**config.mk**
```make
export PLATFORM = ihp-sg13g2
export DESIGN_NAME = ahb_master_if
export DESIGN_NICKNAME = d
export VERILOG_FILES = /design/src/rtl/ahb_master_if.sv
export SDC_FILE = /design/constraint.sdc
export NUM_CORES = 1
export LEC_CHECK = 0
export BUFFER_PORTS_ARGS = -buffer_cell sg13g2_buf_2
export CAP_MARGIN = 15
export CORE_MARGIN = 20
export CORE_UTILIZATION = 55
export DETAILED_ROUTE_END_ITERATION = 8
export PLACE_DENSITY = 0.84
export SLEW_MARGIN = 40
export SYNTH_ARGS = -nofsm -noshare
export SYNTH_HDL_FRONTEND = slang
export SYNTH_SLANG_ARGS = --single-unit
```
**constraint.sdc**
```tcl
create_clock -name HCLK -period 1.55 [get_ports HCLK]
set_input_delay 0.31 -clock HCLK [delete_from_list [all_inputs] [get_ports HCLK]]
set_output_delay 0.31 -clock HCLK [all_outputs]
set_load 0.01 [all_outputs]
```
**src/rtl/ahb_master_if.sv**
```systemverilog
// ahb_master_if: single-master AHB-Lite burst engine (request/grant, pipelined INCR words, wait/ERROR/RETRY/SPLIT)
// Ports:
//   HCLK, HRESETn                      bus clock, async active-low reset
//   cmd_valid/ready/addr/write/beats/lock  local burst command (accepted only in IDLE)
//   wdata, wdata_ack                   write word for the next beat, pulsed when captured
//   rdata, rdata_valid                 read word, pulsed per OKAY read beat
//   done, err                          burst completed OKAY / aborted by ERROR
//   HBUSREQ, HLOCK, HGRANT             arbiter handshake
//   HREADY, HRESP, HRDATA              slave response
//   HADDR, HTRANS, HWRITE, HWDATA, HSIZE, HBURST  registered bus outputs
module ahb_master_if #(
   parameter int ADDR_W = 32,
   parameter int DATA_W = 32
) (
   input  logic              HCLK,
   input  logic              HRESETn,
   input  logic              cmd_valid,
   output logic              cmd_ready,
   input  logic [ADDR_W-1:0] cmd_addr,
   input  logic              cmd_write,
   input  logic [4:0]        cmd_beats,
   input  logic              cmd_lock,
   input  logic [DATA_W-1:0] wdata,
   output logic              wdata_ack,
   output logic [DATA_W-1:0] rdata,
   output logic              rdata_valid,
   output logic              done,
   output logic              err,
   output logic              HBUSREQ,
   output logic              HLOCK,
   input  logic              HGRANT,
   input  logic              HREADY,
   input  logic [1:0]        HRESP,
   input  logic [DATA_W-1:0] HRDATA,
   output logic [ADDR_W-1:0] HADDR,
   output logic [1:0]        HTRANS,
   output logic              HWRITE,
   output logic [DATA_W-1:0] HWDATA,
   output logic [2:0]        HSIZE,
   output logic [2:0]        HBURST
);
   typedef enum logic [2:0] {IDLE, REQ, XFER, DRAIN, RESP2} state_t;
   localparam logic [1:0] T_IDLE = 2'b00, T_NSEQ = 2'b10, T_SEQ = 2'b11;
   localparam logic [1:0] R_OKAY = 2'b00, R_ERROR = 2'b01;
   localparam logic [ADDR_W-1:0] INC = ADDR_W'(DATA_W / 8);
   state_t state;
   logic [ADDR_W-1:0] addr, dp_addr;
   logic [4:0] addr_left, data_left, beats;
   logic dp_valid, lock, reuse;
   assign beats = (cmd_beats == 5'd0) ? 5'd1 : cmd_beats;
   assign cmd_ready = (state == IDLE);
   assign HSIZE = 3'($clog2(DATA_W / 8));
   assign HBURST = 3'b001;
   always_ff @(posedge HCLK or negedge HRESETn) begin
      if (!HRESETn) begin
         state       <= IDLE;
         addr        <= '0;
         dp_addr     <= '0;
         addr_left   <= '0;
         data_left   <= '0;
         dp_valid    <= 1'b0;
         lock        <= 1'b0;
         reuse       <= 1'b0;
         HADDR       <= '0;
         HTRANS      <= T_IDLE;
         HWRITE      <= 1'b0;
         HWDATA      <= '0;
         HBUSREQ     <= 1'b0;
         HLOCK       <= 1'b0;
         rdata       <= '0;
         wdata_ack   <= 1'b0;
         rdata_valid <= 1'b0;
         done        <= 1'b0;
         err         <= 1'b0;
      end else begin
         wdata_ack   <= 1'b0;
         rdata_valid <= 1'b0;
         done        <= 1'b0;
         err         <= 1'b0;
         case (state)
            IDLE: if (cmd_valid) begin
               addr      <= cmd_addr;
               HWRITE    <= cmd_write;
               lock      <= cmd_lock;
               addr_left <= beats;
               data_left <= beats;
               HBUSREQ   <= 1'b1;
               HLOCK     <= cmd_lock;
               reuse     <= 1'b0;
               state     <= REQ;
            end
            // second response cycle: ERROR aborts, RETRY/SPLIT rewinds to the failed beat
            RESP2: if (HREADY) begin
               dp_valid <= 1'b0;
               if (HRESP == R_ERROR) begin
                  err     <= 1'b1;
                  HBUSREQ <= 1'b0;
                  HLOCK   <= 1'b0;
                  state   <= IDLE;
               end else begin
                  addr      <= dp_addr;
                  addr_left <= data_left;
                  HBUSREQ   <= 1'b1;
                  HLOCK     <= lock;
                  reuse     <= HWRITE;
                  state     <= REQ;
               end
            end
            default: if (dp_valid && !HREADY && HRESP != R_OKAY) begin
               // first response cycle: cancel the pipelined address at once
               HTRANS <= T_IDLE;
               state  <= RESP2;
            end else if (HREADY) begin
               dp_valid <= 1'b0;
               if (dp_valid) data_left <= data_left - 5'd1;
               if (dp_valid && !HWRITE) begin
                  rdata       <= HRDATA;
                  rdata_valid <= 1'b1;
               end
               if (state == REQ && HGRANT) begin
                  state  <= XFER;
                  HTRANS <= T_NSEQ;
                  HADDR  <= addr;
               end
               if (state == XFER) begin
                  dp_valid  <= 1'b1;
                  dp_addr   <= HADDR;
                  addr_left <= addr_left - 5'd1;
                  addr      <= HADDR + INC;
                  reuse     <= 1'b0;
                  // a retried write beat keeps the word already on HWDATA
                  if (HWRITE && !reuse) begin
                     HWDATA    <= wdata;
                     wdata_ack <= 1'b1;
                  end
                  if (addr_left == 5'd1) begin
                     state   <= DRAIN;
                     HTRANS  <= T_IDLE;
                     HBUSREQ <= 1'b0;
                     HLOCK   <= 1'b0;
                  end else if (!HGRANT) begin
                     state  <= REQ;
                     HTRANS <= T_IDLE;
                  end else begin
                     HTRANS <= T_SEQ;
                     HADDR  <= HADDR + INC;
                  end
               end
               if (dp_valid && data_left == 5'd1) begin
                  done    <= 1'b1;
                  state   <= IDLE;
                  HTRANS  <= T_IDLE;
                  HBUSREQ <= 1'b0;
                  HLOCK   <= 1'b0;
               end
            end
         endcase
      end
   end
endmodule
```
==> results of run 1 <==
==> routing by layer <==
metal | GRT usage [%] | part of all wire, % | vias to the layer above
Metal1 | - | - | 4071
Metal2 | 29.16 | 51 | 3947
Metal3 | 18.55 | 45 | 296
Metal4 | 0.4715 | 4.3 | 0
Metal5 | 0 | 0 | -
==> final cells by class <==
cell class	instances	area [sq um]
Clock buffer	49	1504
Clock inverter	7	38.10
Fill cell	1298	8829
Inverter	42	230.4
Multi-Input combinational cell	618	6768
Sequential cell	185	9067
Tie cell	6	43.55
Timing Repair Buffer	360	3241
==> final timing paths <==
kind / slack [ns] / depth (start not counted) / endpoint
setup reg to reg: 0.05 / 6 / HADDR[21]
max in group asynchronous: 0.81 / 4 / HADDR[1]
hold reg to reg: 0.28 / 2 / dp_addr[17]
hold / removal: 0.13 / 2 / HWDATA[28]
setup / recovery: 0.05 / 6 / HADDR[21]
min in group asynchronous: 0.28 / 2 / addr[7]
==> Yosys cell counts, drive strengths merged, types with 4 or more instances <==
master  count
nand4       5
nand2      98
nor4       26
and4        4
buf        77
nor3       20
or4         4
nor2b       6
a21o        7
and3        9
a22oi      17
xnor2      26
dfrbpq    185
a221oi     26
mux2       93
nand3      23
nand2b      9
o21ai     125
or2         6
and2       13
nor2       62
inv        42
a21oi      36
==> kinds of logic after synthesis <==
group                  count (synthesis)  share of synthesized area, %
AND/OR/NAND/NOR                      287                         15.16
AO/OA/AOI/OAI                        211                         12.49
flip-flops                           185                         53.61
buffers and inverters                119                         6.343
multiplexers                          93                         9.993
XOR/XNOR                              27                         2.318
other                                  2                       0.08587
==> state kept, by name, indices dropped and copies added, names as in the netlist, 2 cells and up <==
| signal | flops |
|---|---|
| HADDR | 32 |
| HWDATA | 32 |
| addr | 32 |
| dp_addr | 32 |
| rdata | 32 |
| addr_left | 5 |
| data_left | 5 |
| state | 3 |
| HTRANS | 2 |
==> stage by stage <==
stage	TNS [ns]	worst slack (ns)	cells	utilization [%]	hold slack [ns]
6_report	0	0.04508	1267	70.29	0.1270
3_3_place_gp	-0.3167	-0.04573	1204	64.86	0.2702
4_1_cts	0	0.02394	1261	70.08	0.1030
5_1_grt	-0.01034	-0.01034	1267	70.29	0.09465
3_5_place_dp	-1.297	-0.09665	1204	64.86	0.2780
2_1_floorplan	0	0.2254	928	-	0.2614
==> worst register-to-register path, delay by kind of cell (launching register included) <==
| family | cells | stage delay [ns] |
|---|---|---|
| simple gates | 3 | 0.73 |
| flops | 1 | 0.22 |
| buf+inv | 1 | 0.13 |
| compound gates | 2 | 0.27 |
==> cells in the final DEF (no fill, tap or decap), types with 7 or more instances in the layout <==
cell and count:
a21oi_1 36, a221oi_1 26, a22oi_1 17, and2_1 13
and3_1 9, buf_1 114, buf_16 16, buf_2 231
buf_8 44, dfrbpq_1 183, inv_1 48, mux2_1 92
nand2_1 95, nand2b_1 7, nand3_1 23, nor2_1 60
nor3_1 17, nor4_1 20, o21ai_1 125, xnor2_1 26
==> power by group <==
group	internal, uW	switching, uW	total (uW)
Clock	3080	1550	4630
Combinational	2420	3060	5480
Sequential	9280	977	10300
==> what timing repair did <==
action / CTS / global route
setup buffers: 1 / 6
hold buffers: 0 / 0
pin swaps: 1 / 3
gates resized for setup: 0 / 8
setup endpoints to repair: 5 / 53
==> metrics.txt, run 1 <==
crit path cell chain=nand4_1, buf_4, or4_2, nor4_2, o21ai_1, a221oi_1; hold path startpoint=wdata[28]; clk sinks=185; die width=215.3 microns; Worst Setup End Kind=flip-flop; worst r2r src=HADDR[5]; FMAX=664.5 MHz; clock latency on the worst-skew pair=0.37 ns; Rows=45; clock skew=0.005286 ns; Yosys cell types=40; status=finished, violations left; Avg Inst Size Synth=18.30 sq um; DR DRC count=0; Critical Setup Path Class=flip-flop to flip-flop; Area Growth Syn to Fin=23.58%; CP Launch Type=flip-flop; Worst Path Arrival=1.73 ns; Yosys reg bits=185; cell family with the largest share of critical-path delay=simple AND/OR/NAND/NOR gates; port bufs=215; failing checks=max-fanout violations; # Taps=0; Final Cycle Share=97.09%; leakage=0.7202 uW; Synth top area share=53.61%; Syn. warnings=1; Num CTS Buffers=49; CP Buf/Inv Count=1; fin area=20890 sq um; routed wire length on Metal4=1792 microns; first-pass GRT wire length=62340 microns; largest net degree at the start of global routing=17; Die Span Y=215.3 microns; Area after DPL=19280 sq um; WL Metal2=21420 microns; routed length on Metal3=18730 microns; layout cell share with drive strength beyond 1=25.10%; GR Overflow Total=0; DRT antenna net count=0; final WL=41950 microns; Final #Nets=1372; DRT Pass-1 Iters=4; Max-cap violations=0; antenna violations before repair=0; Tmin final=1.505 ns; io pins=222; Least-Margin Pin Slew=0.3527 ns; crit path from=HADDR[5]; TritonCTS clock tree=built; peak supply drop=0.01457 V; Fin. Hold Viols=0; Iteration-0 DRC Markers=616; sequential share of the synthesized area=53.61%; vias in the first global route=8467; Worst Hold Class=input pin to flip-flop; H-tree depth=5; core region area=29720 sq um; mean routed wirelength per cell=33.11 microns; clock-pin slew on the worst setup and hold paths=0.03 ns; gr usage total=11.75%; CP Data Required Time=1.77 ns; full die area=46360 sq um; antenna cells=0; relative slew slack=85.93%; cells after synthesis=924; via count=8314; Initial Util=56.88%; Setup violations, final=0; dpl hpwl=31760 microns; Final Max Slew Viols=0; pwr dens=974.9 nW/um^2; overall power=20370 uW; worst-case clock buffer depth=3; Slowest-stage cell, CP=or4_2; Worst Path Max Fanout=7; max-fanout violation count=1; cell area after synthesis=16900 sq um; ys flop type=dfrbpq_1; largest cells by area after synthesis=dfrbpq_1 54%, mux2_1 9.9%, o21ai_1 6.7%; dominant cell type by area after synthesis=dfrbpq_1; Vias/cell=6.562; clock root buffer=buf_8; slowest cell delay on critical path=0.30 ns; GPL Wtd Cong=0.5191
(Power assumes the default switching activity.)
==> run 2, diff against run 1 <==
==> constraint.sdc (replaced) <==
create_clock -name HCLK -period 1.6 [get_ports HCLK]
set_input_delay 0.32 -clock HCLK [delete_from_list [all_inputs] [get_ports HCLK]]
set_output_delay 0.32 -clock HCLK [all_outputs]
set_load 0.01 [all_outputs]
==> run 2 against run 1 <==
  * The flow still finishes with violations (max-fanout violations)
  * Cell count is 0.32% higher
  * Final area is 0.38% lower
  * Critical path type unchanged
  * Sequential cell count stayed put
  * Highest routed layer is now Metal5
  * Die area stayed put
  * Clock-buffer cell count stayed put
  * Sequential share of layout area is 0.15 points higher
  * Worst setup slack better by 0.055 ns
  * Via count is 1.2% lower
  * Combinational power is 5.1% lower
  * Routed wire length is 4.5% lower
  * Maximum frequency is 0.34% higher
  * Sequential power is 4% lower
==> metrics.txt, run 2 (synthesis results as in run 1) <==
status=finished, violations left; failing checks=max-fanout violations; Critical Setup Path Class=flip-flop to flip-flop; GPL Wtd Cong=0.5186 (about the same); antenna cells=0 (unchanged); Vias/cell=6.464 (-1.5%); Setup violations, final=0 (unchanged); Final #Nets=1376 (+0.29%); largest net degree at the start of global routing=17 (unchanged); GR Overflow Total=0 (unchanged); CP Data Required Time=1.83 ns (+0.06 ns); max-fanout violation count=1 (unchanged); Worst R2R Setup Slack=0.10 ns (+0.06 ns); Final Cycle Share=93.74% (-3.4 points); TritonCTS clock tree=built; antenna violations before repair=0 (unchanged); Initial Util=56.88% (unchanged); die width=215.3 microns (unchanged); clock-pin slew on the worst setup and hold paths=0.03 ns (about the same); pwr dens=940.6 nW/um^2 (-3.5%); most common cell after layout, fill and taps aside=buf_2; overall power=19580 uW (-3.9%); clock skew=0.007101 ns (+0.001815 ns); routed wire length on Metal4=1608 microns (-10%); hold path startpoint=wdata[30]; worst-case clock buffer depth=3 (unchanged); most frequent cells in the layout=239 x buf_2, 185 x dfrbpq_1, 125 x o21ai_1; gr usage total=11.13% (-0.61 points); Worst Path Arrival=1.73 ns (about the same); Num CTS Buffers=49 (unchanged); fin area=20810 sq um (-0.38%); first-pass GRT wire length=59140 microns (-5.1%); io pins=222 (unchanged); via count=8216 (-1.2%); Area Growth Syn to Fin=23.11%; dpl hpwl=31510 microns (-0.77%); Worst Hold Depth=2 (unchanged); Least-Margin Pin Slew=0.3299 ns (-0.02285 ns); Iteration-0 DRC Markers=542 (-12%); clock latency on the worst-skew pair=0.37 ns (about the same); Max-cap violations=0 (unchanged); worst r2r dst=HADDR[23]; final WL=40070 microns (-4.5%); Area after DPL=19190 sq um (-0.43%); clk sinks=185 (unchanged); DRT antenna net count=0 (unchanged); mean routed wirelength per cell=31.53 microns (-4.8%); unrepaired setup endpoints after global routing=no; Final Max Slew Viols=0 (unchanged); Hold Path End=HWDATA[30]; H-tree depth=5 (unchanged); Worst Setup End Kind=flip-flop; # Taps=0 (unchanged); Rows=45 (unchanged); worst reg2reg path depth=7 (+1); clock root buffer=buf_8; layout cell share with drive strength beyond 1=24.86% (-0.24 points); leakage=0.7187 uW (-0.21%); worst r2r src=HADDR[3]; DRT Pass-1 Iters=5 (+1); vias in the first global route=8145 (-3.8%); CP Launch Type=flip-flop; peak supply drop=0.05012 V (+240%); core region area=29720 sq um (unchanged); Tmin final=1.500 ns (-0.005103 ns); relative slew slack=86.84% (+0.91 points); Die Span Y=215.3 microns (unchanged); port bufs=215 (unchanged); FMAX=666.7 MHz (+0.34%); routed length on Metal3=18550 microns (-0.98%); Fin. Hold Viols=0 (unchanged); full die area=46360 sq um (unchanged); DR DRC count=0 (unchanged); Worst Hold Class=input pin to flip-flop; Worst Path Max Fanout=5 (-2); WL Metal2=19900 microns (-7.1%)
[run 2: how the worst max path moves through the flow]
stage                  start           end  cells after the start
floorplan           HADDR[3]      addr[21]                      8
global placement    state[0]  data_left[0]                      8
detailed placement    HREADY     HWDATA[0]                      8
CTS                 state[0]     cmd_ready                      5
global route        state[0]     cmd_ready                      5
finish              HADDR[3]     HADDR[23]                      7
[run 2: per-layer routing]
layer,global-route usage (%),share of wire [%]
Metal2,27.21,50
Metal5,0,0.032
Metal4,0.3079,4.0
Metal3,18.01,46
[run 2: final cells by class]
type / count / area (sq um)
Clock buffer: 49 / 1504
Timing Repair Buffer: 364 / 3155
Inverter: 42 / 232.2
Sequential cell: 185 / 9063
Clock inverter: 7 / 38.10
Tie cell: 6 / 43.55
Fill cell: 1319 / 8909
Multi-Input combinational cell: 618 / 6775
[run 2: critical path: stages (launching register included)]
cell and delay, ns:
dfrbpq_1 0.20, nand4_1 0.14, buf_1 0.17, or4_2 0.28, buf_1 0.12, nor4_2 0.21, o21ai_1 0.11, a221oi_1 0.13
[run 2: timing repair]
| action | CTS | global route |
|---|---|---|
| setup buffers | 1 | 6 |
| gates resized for setup | 1 | 5 |
| pin swaps | 1 | 3 |
| hold buffers | 0 | 0 |
| setup endpoints to repair | 1 | 7 |
[run 2: report_power, final]
part / switching, uW / internal [uW] / total (uW)
clock: 1490 / 2980 / 4470
sequential: 914 / 8990 / 9900
combinational: 2900 / 2310 / 5200
[run 2: through the flow]
stage	utilization, %	setup TNS, ns	worst slack, ns	std cells	hold WS (ns)
CTS	69.80	0	0.04444	1265	0.1119
floorplan	-	0	0.2754	928	0.2614
detailed placement	64.58	-0.007641	-0.007641	1208	0.2757
finish	70.02	0	0.1002	1271	0.1391
global placement	64.55	0	0.1102	1207	0.2713
global route	70.02	0	0.008297	1271	0.1091
